===== src/rtl/life_8x8_engine_pkg.sv =====
// Shared types and constants for the 8x8 Game-of-Life frame generator.
package life_pkg;

    typedef enum logic [1:0] {
        IDLE,
        CALC,
        COMMIT
    } state_t;

    localparam int unsigned GRID_N    = 8;
    localparam int unsigned CELLS     = 64;
    localparam int unsigned IDX_W     = 6;
    localparam int unsigned ROW_SHIFT = 3;
    localparam logic [5:0]  COL_MASK  = 6'd7;

    localparam logic [8:0] LIFE_BIRTH   = 9'b000001000;
    localparam logic [8:0] LIFE_SURVIVE = 9'b000001100;

    function automatic logic [2:0] idx_row(input logic [IDX_W-1:0] i);
        return 3'(i >> ROW_SHIFT);
    endfunction

    function automatic logic [2:0] idx_col(input logic [IDX_W-1:0] i);
        return 3'(i & COL_MASK);
    endfunction

endpackage


===== src/rtl/life_8x8_engine_if.sv =====
// Seed/step control and frame/status bus between the engine and its host.
interface life_8x8_engine_if #(
    parameter int unsigned GEN_W = 16
);
    logic             seed_valid;
    logic [63:0]      seed_data;
    logic             step;
    logic             busy;
    logic             done;
    logic [63:0]      frame;
    logic             empty;
    logic             stagnant;
    logic [GEN_W-1:0] generation;

    modport master (
        output seed_valid, seed_data, step,
        input  busy, done, frame, empty, stagnant, generation
    );

    modport slave (
        input  seed_valid, seed_data, step,
        output busy, done, frame, empty, stagnant, generation
    );
endinterface


===== src/rtl/life_8x8_engine_cell_rule.sv =====
// Combinational neighbour count and next-state rule for one cell of the frame.
module life_cell_rule
    import life_pkg::*;
#(
    parameter bit         WRAP         = 1'b1,
    parameter logic [8:0] BIRTH_MASK   = LIFE_BIRTH,
    parameter logic [8:0] SURVIVE_MASK = LIFE_SURVIVE
) (
    input  logic [63:0]      i_frame,
    input  logic [IDX_W-1:0] i_idx,
    output logic [3:0]       o_count,
    output logic             o_next
);

    localparam logic [2:0] LAST = 3'(GRID_N - 1);

    logic [2:0] w_row;
    logic [2:0] w_col;
    logic [2:0] w_rows [3];
    logic [2:0] w_cols [3];
    logic       w_rv   [3];
    logic       w_cv   [3];

    always_comb begin
        w_row = idx_row(i_idx);
        w_col = idx_col(i_idx);

        // 3-bit arithmetic wraps naturally; the valid flags mask it off at the edges when not toroidal
        w_rows[0] = w_row - 3'd1;
        w_rows[1] = w_row;
        w_rows[2] = w_row + 3'd1;
        w_cols[0] = w_col - 3'd1;
        w_cols[1] = w_col;
        w_cols[2] = w_col + 3'd1;

        w_rv[0] = WRAP || (w_row != '0);
        w_rv[1] = 1'b1;
        w_rv[2] = WRAP || (w_row != LAST);
        w_cv[0] = WRAP || (w_col != '0);
        w_cv[1] = 1'b1;
        w_cv[2] = WRAP || (w_col != LAST);

        o_count = '0;
        for (int unsigned a = 0; a < 3; a++) begin
            for (int unsigned b = 0; b < 3; b++) begin
                if (!(a == 1 && b == 1) && w_rv[a] && w_cv[b]) begin
                    o_count = o_count + 4'(i_frame[{w_rows[a], w_cols[b]}]);
                end
            end
        end

        o_next = i_frame[i_idx] ? SURVIVE_MASK[o_count] : BIRTH_MASK[o_count];
    end

endmodule


===== src/rtl/life_8x8_engine.sv =====
// Serial Game-of-Life engine: one cell per clock into a shadow frame, committed atomically.
module life_8x8_engine
    import life_pkg::*;
#(
    parameter bit          WRAP         = 1'b1,
    parameter logic [8:0]  BIRTH_MASK   = LIFE_BIRTH,
    parameter logic [8:0]  SURVIVE_MASK = LIFE_SURVIVE,
    parameter int unsigned GEN_W        = 16
) (
    input  logic              clk,
    input  logic              rst,
    life_8x8_engine_if.slave  bus
);

    localparam logic [IDX_W-1:0] LAST_IDX = IDX_W'(CELLS - 1);

    state_t           r_state;
    state_t           w_next_state;
    logic [63:0]      r_frame;
    logic [63:0]      r_shadow;
    logic [IDX_W-1:0] r_idx;
    logic             r_busy;
    logic             r_done;
    logic             r_stagnant;
    logic [GEN_W-1:0] r_gen;
    logic [3:0]       w_count;
    logic             w_next_cell;

    life_cell_rule #(
        .WRAP         (WRAP),
        .BIRTH_MASK   (BIRTH_MASK),
        .SURVIVE_MASK (SURVIVE_MASK)
    ) u_rule (
        .i_frame (r_frame),
        .i_idx   (r_idx),
        .o_count (w_count),
        .o_next  (w_next_cell)
    );

    always_ff @(posedge clk) begin
        if (rst) begin
            r_state <= IDLE;
        end else begin
            r_state <= w_next_state;
        end
    end

    // A seed load pre-empts everything, including an in-flight generation
    always_comb begin
        w_next_state = r_state;
        case (r_state)
            IDLE:    if (!bus.seed_valid && bus.step) w_next_state = CALC;
            CALC: begin
                if (bus.seed_valid)         w_next_state = IDLE;
                else if (r_idx == LAST_IDX) w_next_state = COMMIT;
            end
            COMMIT:  w_next_state = IDLE;
            default: w_next_state = IDLE;
        endcase
    end

    always_ff @(posedge clk) begin
        if (rst) begin
            r_frame    <= '0;
            r_shadow   <= '0;
            r_idx      <= '0;
            r_busy     <= 1'b0;
            r_done     <= 1'b0;
            r_stagnant <= 1'b0;
            r_gen      <= '0;
        end else begin
            r_done <= 1'b0;
            if (bus.seed_valid) begin
                r_frame    <= bus.seed_data;
                r_gen      <= '0;
                r_stagnant <= 1'b0;
                r_busy     <= 1'b0;
            end else begin
                case (r_state)
                    IDLE: begin
                        if (bus.step) begin
                            r_idx  <= '0;
                            r_busy <= 1'b1;
                        end
                    end
                    CALC: begin
                        r_shadow[r_idx] <= w_next_cell;
                        r_idx           <= r_idx + 1'b1;
                    end
                    COMMIT: begin
                        r_frame    <= r_shadow;
                        r_stagnant <= (r_shadow == r_frame);
                        r_gen      <= r_gen + 1'b1;
                        r_done     <= 1'b1;
                        r_busy     <= 1'b0;
                    end
                    default: ;
                endcase
            end
        end
    end

    assign bus.busy       = r_busy;
    assign bus.done       = r_done;
    assign bus.frame      = r_frame;
    assign bus.empty      = (r_frame == '0);
    assign bus.stagnant   = r_stagnant;
    assign bus.generation = r_gen;

endmodule


===== src/flat_wrapper.sv =====
// flat-port wrapper written by rule: the top's interface ports become plain ports
module life_8x8_engine_flat import life_pkg::*;
#(
    parameter bit          WRAP         = 1'b1,
    parameter logic [8:0]  BIRTH_MASK   = LIFE_BIRTH,
    parameter logic [8:0]  SURVIVE_MASK = LIFE_SURVIVE,
    parameter int unsigned GEN_W        = 16
)
  (clk, rst, bus_seed_valid, bus_seed_data, bus_step, bus_busy, bus_done, bus_frame, bus_empty, bus_stagnant, bus_generation);
  life_8x8_engine_if #(.GEN_W(GEN_W)) bus_i ();
  input  logic clk;
  input  logic rst;
  input wire logic [$bits(bus_i.seed_valid)-1:0] bus_seed_valid;
  input wire logic [$bits(bus_i.seed_data)-1:0] bus_seed_data;
  input wire logic [$bits(bus_i.step)-1:0] bus_step;
  output wire logic [$bits(bus_i.busy)-1:0] bus_busy;
  output wire logic [$bits(bus_i.done)-1:0] bus_done;
  output wire logic [$bits(bus_i.frame)-1:0] bus_frame;
  output wire logic [$bits(bus_i.empty)-1:0] bus_empty;
  output wire logic [$bits(bus_i.stagnant)-1:0] bus_stagnant;
  output wire logic [$bits(bus_i.generation)-1:0] bus_generation;
  assign bus_i.seed_valid = bus_seed_valid;
  assign bus_i.seed_data = bus_seed_data;
  assign bus_i.step = bus_step;
  assign bus_busy = bus_i.busy;
  assign bus_done = bus_i.done;
  assign bus_frame = bus_i.frame;
  assign bus_empty = bus_i.empty;
  assign bus_stagnant = bus_i.stagnant;
  assign bus_generation = bus_i.generation;
  life_8x8_engine #(.WRAP(WRAP), .BIRTH_MASK(BIRTH_MASK), .SURVIVE_MASK(SURVIVE_MASK), .GEN_W(GEN_W)) u_core (.clk(clk), .rst(rst), .bus(bus_i));
endmodule

===== config.mk =====
export PLATFORM = ihp-sg13g2
export DESIGN_NAME = life_8x8_engine_flat
export DESIGN_NICKNAME = d
export VERILOG_FILES = /design/src/rtl/life_8x8_engine_pkg.sv /design/src/rtl/life_8x8_engine_if.sv /design/src/rtl/life_8x8_engine_cell_rule.sv /design/src/rtl/life_8x8_engine.sv /design/src/flat_wrapper.sv
export SDC_FILE = /design/constraint.sdc
export NUM_CORES = 1
export LEC_CHECK = 0
export ABC_AREA = 1
export BUFFER_PORTS_ARGS = -buffer_cell sg13g2_buf_2
export CORE_AREA = 20 20 228 210
export DETAILED_ROUTE_END_ITERATION = 12
export DIE_AREA = 0 0 248 230
export GPL_ROUTABILITY_DRIVEN = 0
export PLACE_DENSITY = 0.74
export SLEW_MARGIN = 20
export SYNTH_ARGS = -nofsm -noshare
export SYNTH_HDL_FRONTEND = slang
export SYNTH_SLANG_ARGS = --single-unit

===== constraint.sdc =====
create_clock -name clk -period 2.28 [get_ports clk]
set_input_delay 0 -clock clk [delete_from_list [all_inputs] [get_ports clk]]
set_output_delay 0 -clock clk [all_outputs]
set_load 0.02 [all_outputs]

==> run_results.csv, run 1 <==
group,metric,value,unit
layout,drive_gt1_share,18.93,%
floorplanning,die_h,230,um
setup_path,worstSetupEndpointType,"flop",
clock_network,clockBufferDepth,3,
synth,synth_largest_area_cell,"dfrbpq_1",
clock_network,clk_pin_slew,30,ps
timing,slew_viol_final,0,
setup_path,worstSetupStartpoint,"u_core.r_idx[0]$_SDFFE_PP0P_",
layout,final_cell_count_no_fill,2081,
setup_path,crit_type,"flop to flop",
setup_path,worstPathRequired,2530,ps
synth,synthTopCellsByCount,"nand2_1, dfrbpq_1, nand3_1",
outcome,violations,"max-fanout violations, negative setup slack",
route,vias_per_cell,6.370,
setup_path,cp_top_family,"buffers and inverters",
synth,synth_seq_cells,155,
route,wire_per_inst,30.21,um
floorplanning,num_tap_cells,0,
setup_path,path_depth,30,
route,drtAntennaViolNets,0,
timing,rsz0062_at_grt,"true",
pwr,netSwitchingFraction,21.08,%
synth,synth_area,19160,sq um
outcome,status,"finished, violations left",
pwr,power_leakage,943.3,nW
floorplanning,row_count,49,
setup_path,worstSetupStartpointType,"flop",
synth,synth_area_leaders,"dfrbpq_1, nand2_1, nand3_1",
setup_path,reg2reg_depth,30,
setup_path,cp-endpoint,"u_core.r_shadow[8]$_SDFFE_PP0P_",
grt,grt_pass1_vias,12520,
layout,diodes,0,
synth,synthFlopType,"dfrbpq_1",
clock_network,cts_buffers,49,
timing,setup_viol,64,
worst_hold_path,hold_class,"primary input to flop",
clock_network,cts_tree,"built",
placed_design,hpwlAfterDp,48530,um
route,routed_wl,62880,um
timing,post-route-period-util,126.4,%
pwr,comb_power_share,16.1,%
timing,finalCriticalPeriod,2882,ps
synth,synth.most_common_cell,"nand2_1",
timing,drv_fanout,1,
synth,yosysSeqAreaShare,39.64,%
setup_path,rrSetupSlack,-600,ps
clock_network,cts_root_buffer,"buf_8",
setup_path,critical_path_arrival,3130,ps
setup_path,crit_top_cell,"nand3_1",
floorplanning,die-area,57040,sq um
pwr,p_per_area,307.6,nW/um^2
route,dr.first_iter.drc_count,1009,
grt,gr-usage-all-layers,14.33,%
timing,finalHoldViolations,0,
pwr,finalPower,8.176,mW
layout,nets,2146,
pwr,pwr-share-clk,37.7,%
placed_design,pre_cts_slack,-617.5,ps
setup_path,crit_buf_inv,14,
pwr,switchingPower,1.723,mW
setup_path,timing.rr.start,"u_core.r_idx[0]$_SDFFE_PP0P_",
pwr,ir_drop,10.08,mV
floorplanning,die_x,248,um
timing,tns,-36950,ps
setup_path,r2r_end,"u_core.r_shadow[8]$_SDFFE_PP0P_",
clock_network,cts_sinks,155,
grt,grt_pass1_wl,92660,um
grt,grt_max_degree,17,
route,via_count,13260,
grt,grt_antenna_before_repair,0,
route,firstDrtPassIters,5,
timing,fmax,0.3470,GHz
pwr,p_int,6.452,mW
pwr,p_seq_share,46.3,%
clock_network,cts_max_level,5,
timing,setup_ws,-601.6,ps
floorplanning,initial_core_util,49.77,%
synth,yosysWarnings,1,
timing,relSlewSlack,83.62,%
setup_path,cp_slowest_stage_delay,200,ps
synth,syn_inst,1423,
placed_design,port_buffers,151,
layout,syn_to_final_growth,38.73,%
flow_run,cap_violations,0,
placed_design,dp_cells,1919,
synth,avgSynthCellArea,13.46,sq um
floorplanning,io-pin-count,152,
timing,whs,65.06,ps
setup_path,slowest_stage,"dfrbpq_2",
floorplanning,core-area,38500,sq um
synth,synth_top_area_share,39.64,%
route,drcViolationCount,0,
setup_path,crit_fanout,8,
grt,grt_overflow,0,
timing,worst_pin_slew,410.8,ps
synth,ys_types,29,
clock_network,insertion_delay,380,ps
timing,skew,5.337,ps
[cell usage in the layout, fill, tap and decap left out, types with 4 or more instances in the layout]
cell / count
nor4_1: 24
nor3_1: 24
nand2_2: 40
nand2_1: 213
a21oi_2: 63
tiehi: 155
buf_4: 5
and2_1: 4
nand2b_1: 8
buf_8: 47
inv_2: 18
a22oi_1: 90
o21ai_1: 107
xnor2_1: 27
buf_1: 261
dfrbpq_1: 153
a221oi_1: 14
buf_2: 188
a21oi_1: 84
nor2b_1: 30
xor2_1: 16
inv_1: 95
nand3_1: 149
nor2_1: 139
dlygate4sd3_1: 74
buf_16: 29
nand4_1: 17
[state kept, by name, summed over array words and instances (netlist names)]
| signal | cells |
|---|---|
| u_core.bus.frame | 64 |
| u_core.r_shadow | 64 |
| u_core.bus.generation | 16 |
| u_core.r_idx | 6 |
| u_core.r_state | 2 |
| u_core.bus.busy | 1 |
| u_core.bus.done | 1 |
| u_core.bus.stagnant | 1 |
[per-layer routing]
layer   up-vias  track usage [%]  routed length [um]
Metal1     6167                -                   -
Metal2     6027            34.72               28640
Metal3      993            22.08               26830
Metal4       68            1.976                6865
Metal5        -           0.2479                 545
[logic make-up (layout without fill, tap and decap cells)]
kind of cell / Yosys count / after routing / share of synthesized area [%]
simple gates: 652 / 652 / 27.91
flops: 155 / 155 / 39.64
xor+xnor: 43 / 43 / 3.258
compound gates: 359 / 359 / 20.02
other cells: 1 / 155 / 0.03789
buf+inv: 213 / 717 / 9.141
[repair_timing]
action	CTS	global route
endpoints found under the setup margin	65	68
endpoints found under the hold margin	76	0
gates cloned	0	0
setup buffers	13	21
gates resized for setup	32	29
pin swaps	19	9
hold buffers	74	0
[cell type report]
type	count	area, sq um
Inverter	108	620.5
Clock buffer	49	1504
Timing Repair Buffer	555	5801
Sequential cell	155	7597
Clock inverter	5	27.22
Fill cell	1814	11920
Tie cell	155	1125
Multi-Input combinational cell	1054	9903
[worst min-delay path: cells and delay by family]
| family | cells | cell delay (ps) |
|---|---|---|
| AO/OA/AOI/OAI | 2 | 90 |
| buffers and inverters | 3 | 320 |
[stage by stage]
stage / utilization, % / area [sq um]
2_1_floorplan: - / 20290
3_3_place_gp: 60.13 / 23150
3_5_place_dp: 60.13 / 23150
4_1_cts: 68.36 / 26310
5_1_grt: 69.04 / 26580
6_report: 69.04 / 26580
[worst min path at each step]
stage | to | start | depth (start not counted) | slack, ps
CTS | u_core.r_shadow[17]$_SDFFE_PP0P_ | rst | 5 | 40
floorplan | u_core.bus.busy$_SDFFE_PP0P_ | bus_step | 2 | 120
finish | u_core.r_shadow[3]$_SDFFE_PP0P_ | rst | 5 | 70
global route | u_core.r_shadow[63]$_SDFFE_PP0P_ | rst | 5 | 50
detailed placement | u_core.bus.busy$_SDFFE_PP0P_ | bus_step | 3 | 230
global placement | u_core.bus.frame[62]$_SDFFE_PP0P_ | bus_seed_data[62] | 3 | 230
[power by group through the flow]
stage                     combinational (mW)  sequential (mW)  clock [mW]
after floorplan                        0.630             3.86           0
after global placement                  1.00             3.81           0
after detailed placement                1.02             3.81           0
after CTS                               1.25             3.78        3.06
after global routing                    1.39             3.78        3.19
final                                   1.31             3.78        3.08
No activity file was read; power rests on OpenSTA's default activity.
==> run 2, diff against run 1 <==
Settings changed: CORE_AREA 20 20 228 210 to 20 20 225 208, DIE_AREA 0 0 248 230 to 0 0 245 228, SYNTH_HIERARCHICAL set to 1.
==> run_results.csv, run 2 <==
group,metric,value,unit
floorplanning,die_h,228,um
setup_path,critical_path_arrival,3140,ps
layout,final_area,27130,sq um
worst_hold_path,hold_class,"primary input to flop",
synth,syn_inst,1421,
clock_network,cts_sinks,155,
floorplanning,die_x,245,um
route,via_count,13640,
route,firstDrtPassIters,5,
route,wl_metal3,26270,um
setup_path,crit_type,"flop to flop",
setup_path,crit_top_cell,"buf_1",
timing,fmax,0.3438,GHz
route,wl_metal2,30380,um
grt,grt_max_degree,17,
layout,fin_util,71.64,%
grt,grt_pass1_vias,12330,
timing,relSlewSlack,81.91,%
clock_network,clockBufferDepth,3,
pwr,p_per_area,305.3,nW/um^2
layout,fillCellCount,1742,
layout,drive_gt1_share,19.29,%
layout,final_cell_count_no_fill,2094,
setup_path,cp_slowest_stage_delay,240,ps
outcome,violations,"max-fanout violations, negative setup slack",
setup_path,worstSetupEndpointType,"flop",
synth,synth_area,18700,sq um
setup_path,slowest_stage,"dfrbpq_2",
timing,tns,-37000,ps
worst_hold_path,whs_path_depth,4,
flow_run,cap_violations,0,
setup_path,path_depth,28,
timing,finalHoldViolations,0,
timing,post-route-period-util,127.6,%
floorplanning,num_tap_cells,0,
clock_network,cts_root_buffer,"buf_8",
route,vias_per_cell,6.516,
timing,setup_ws,-628.7,ps
placed_design,placed_cell_area,23650,sq um
route,drtAntennaViolNets,0,
placed_design,hpwlAfterDp,48530,um
outcome,status,"finished, violations left",
setup_path,crit_buf_inv,14,
synth,yosysWarnings,5,
setup_path,reg2reg_depth,28,
timing,skew,6.136,ps
clock_network,insertion_delay,370,ps
clock_network,cts_max_level,5,
clock_network,clk_pin_slew,30,ps
setup_path,worstPathRequired,2510,ps
route,wire_per_inst,31.11,um
setup_path,worstSetupStartpointType,"flop",
grt,gr-usage-all-layers,14.98,%
floorplanning,row_count,49,
layout,nets,2159,
route,drcViolationCount,0,
timing,drv_fanout,1,
placed_design,pre_cts_slack,-694.1,ps
timing,finalCriticalPeriod,2909,ps
grt,use_metal2,38.14,%
timing,worst_pin_slew,453.5,ps
pwr,finalPower,8.284,mW
setup_path,crit_fanout,8,
grt,grt_antenna_before_repair,0,
route,routed_wl,65150,um
route,dr.first_iter.drc_count,1526,
grt,grt_use_metal4,2.154,%
timing,rsz0062_at_grt,"true",
layout,diodes,0,
placed_design,dp_cells,1936,
layout,final_cell_mix,"buf_1, nand2_1, buf_2, tiehi, dfrbpq_1",
clock_network,cts_tree,"built",
pwr,power_leakage,866.5,nW
pwr,ir_drop,10.91,mV
floorplanning,die-area,55860,sq um
floorplanning,initial_core_util,49.38,%
grt,grt_overflow,0,
grt,gr-usage-metal3,21.75,%
timing,setup_viol,64,
route,wl_metal4,8080,um
timing,whs,226.8,ps
grt,top_usage_layer,"Metal2",
floorplanning,core-area,37870,sq um
clock_network,cts_buffers,49,
layout,layout_commonest_cell,"buf_1",
synth,avgSynthCellArea,13.16,sq um
floorplanning,io-pin-count,152,
setup_path,cp_top_family,"buffers and inverters",
grt,grt_pass1_wl,94480,um
timing,slew_viol_final,0,
placed_design,port_buffers,151,
layout,syn_to_final_growth,45.09,%
==> run 2: where the power goes <==
part | switching [mW] | internal, mW
Sequential | 0.0234 | 3.76
Clock | 0.998 | 2.09
Combinational | 0.752 | 0.667
Total | 1.77 | 6.51
==> run 2: path summary, 6_finish.rpt <==
| kind | startpoint | to | slack (ps) |
|---|---|---|---|
| max | u_core/r_idx[0]$_SDFFE_PP0P_ | u_core/r_shadow[55]$_SDFFE_PP0P_ | -630 |
| min | bus_step | u_core/bus.busy$_SDFFE_PP0P_ | 230 |
| max reg2reg | u_core/r_idx[0]$_SDFFE_PP0P_ | u_core/r_shadow[55]$_SDFFE_PP0P_ | -630 |
| min reg2reg | u_core/bus.busy$_SDFFE_PP0P_ | u_core/bus.busy$_SDFFE_PP0P_ | 290 |
==> run 2: timing repair <==
item | in CTS | in global routing
pin swaps | 38 | 46
endpoints found under the setup margin | 64 | 64
gates cloned | 0 | 0
hold endpoints to repair | 74 | 0
setup buffers | 30 | 6
hold buffers | 70 | 0
gates resized for setup | 49 | 33
==> run 2: layer usage <==
metal / part of all wire, % / vias up
Metal1: - / 6259
Metal2: 47 / 6212
Metal3: 40 / 1131
Metal4: 12 / 42
Metal5: 0.65 / -
==> run 2: worst reg2reg max path, delay by kind of cell (launching register included) <==
kind | cells | stage delay (ps)
DFF | 1 | 240
buffers and inverters | 14 | 1160
xor gates and xnor gates | 1 | 150
AOI/OAI and AO/OA | 3 | 270
and+or+nand+nor | 10 | 930
==> run 2: area by class of cell <==
class | instances | area, sq um | share of cell area (%)
clock inverters | 5 | 27.22 | 0.1003
flip-flops and latches | 155 | 7597 | 28.00
tie cells | 155 | 1125 | 4.146
clock buffers | 49 | 1504 | 5.544
repair buffers | 560 | 5703 | 21.02
inverters | 121 | 665.9 | 2.454
multi-input cells | 1049 | 10510 | 38.74
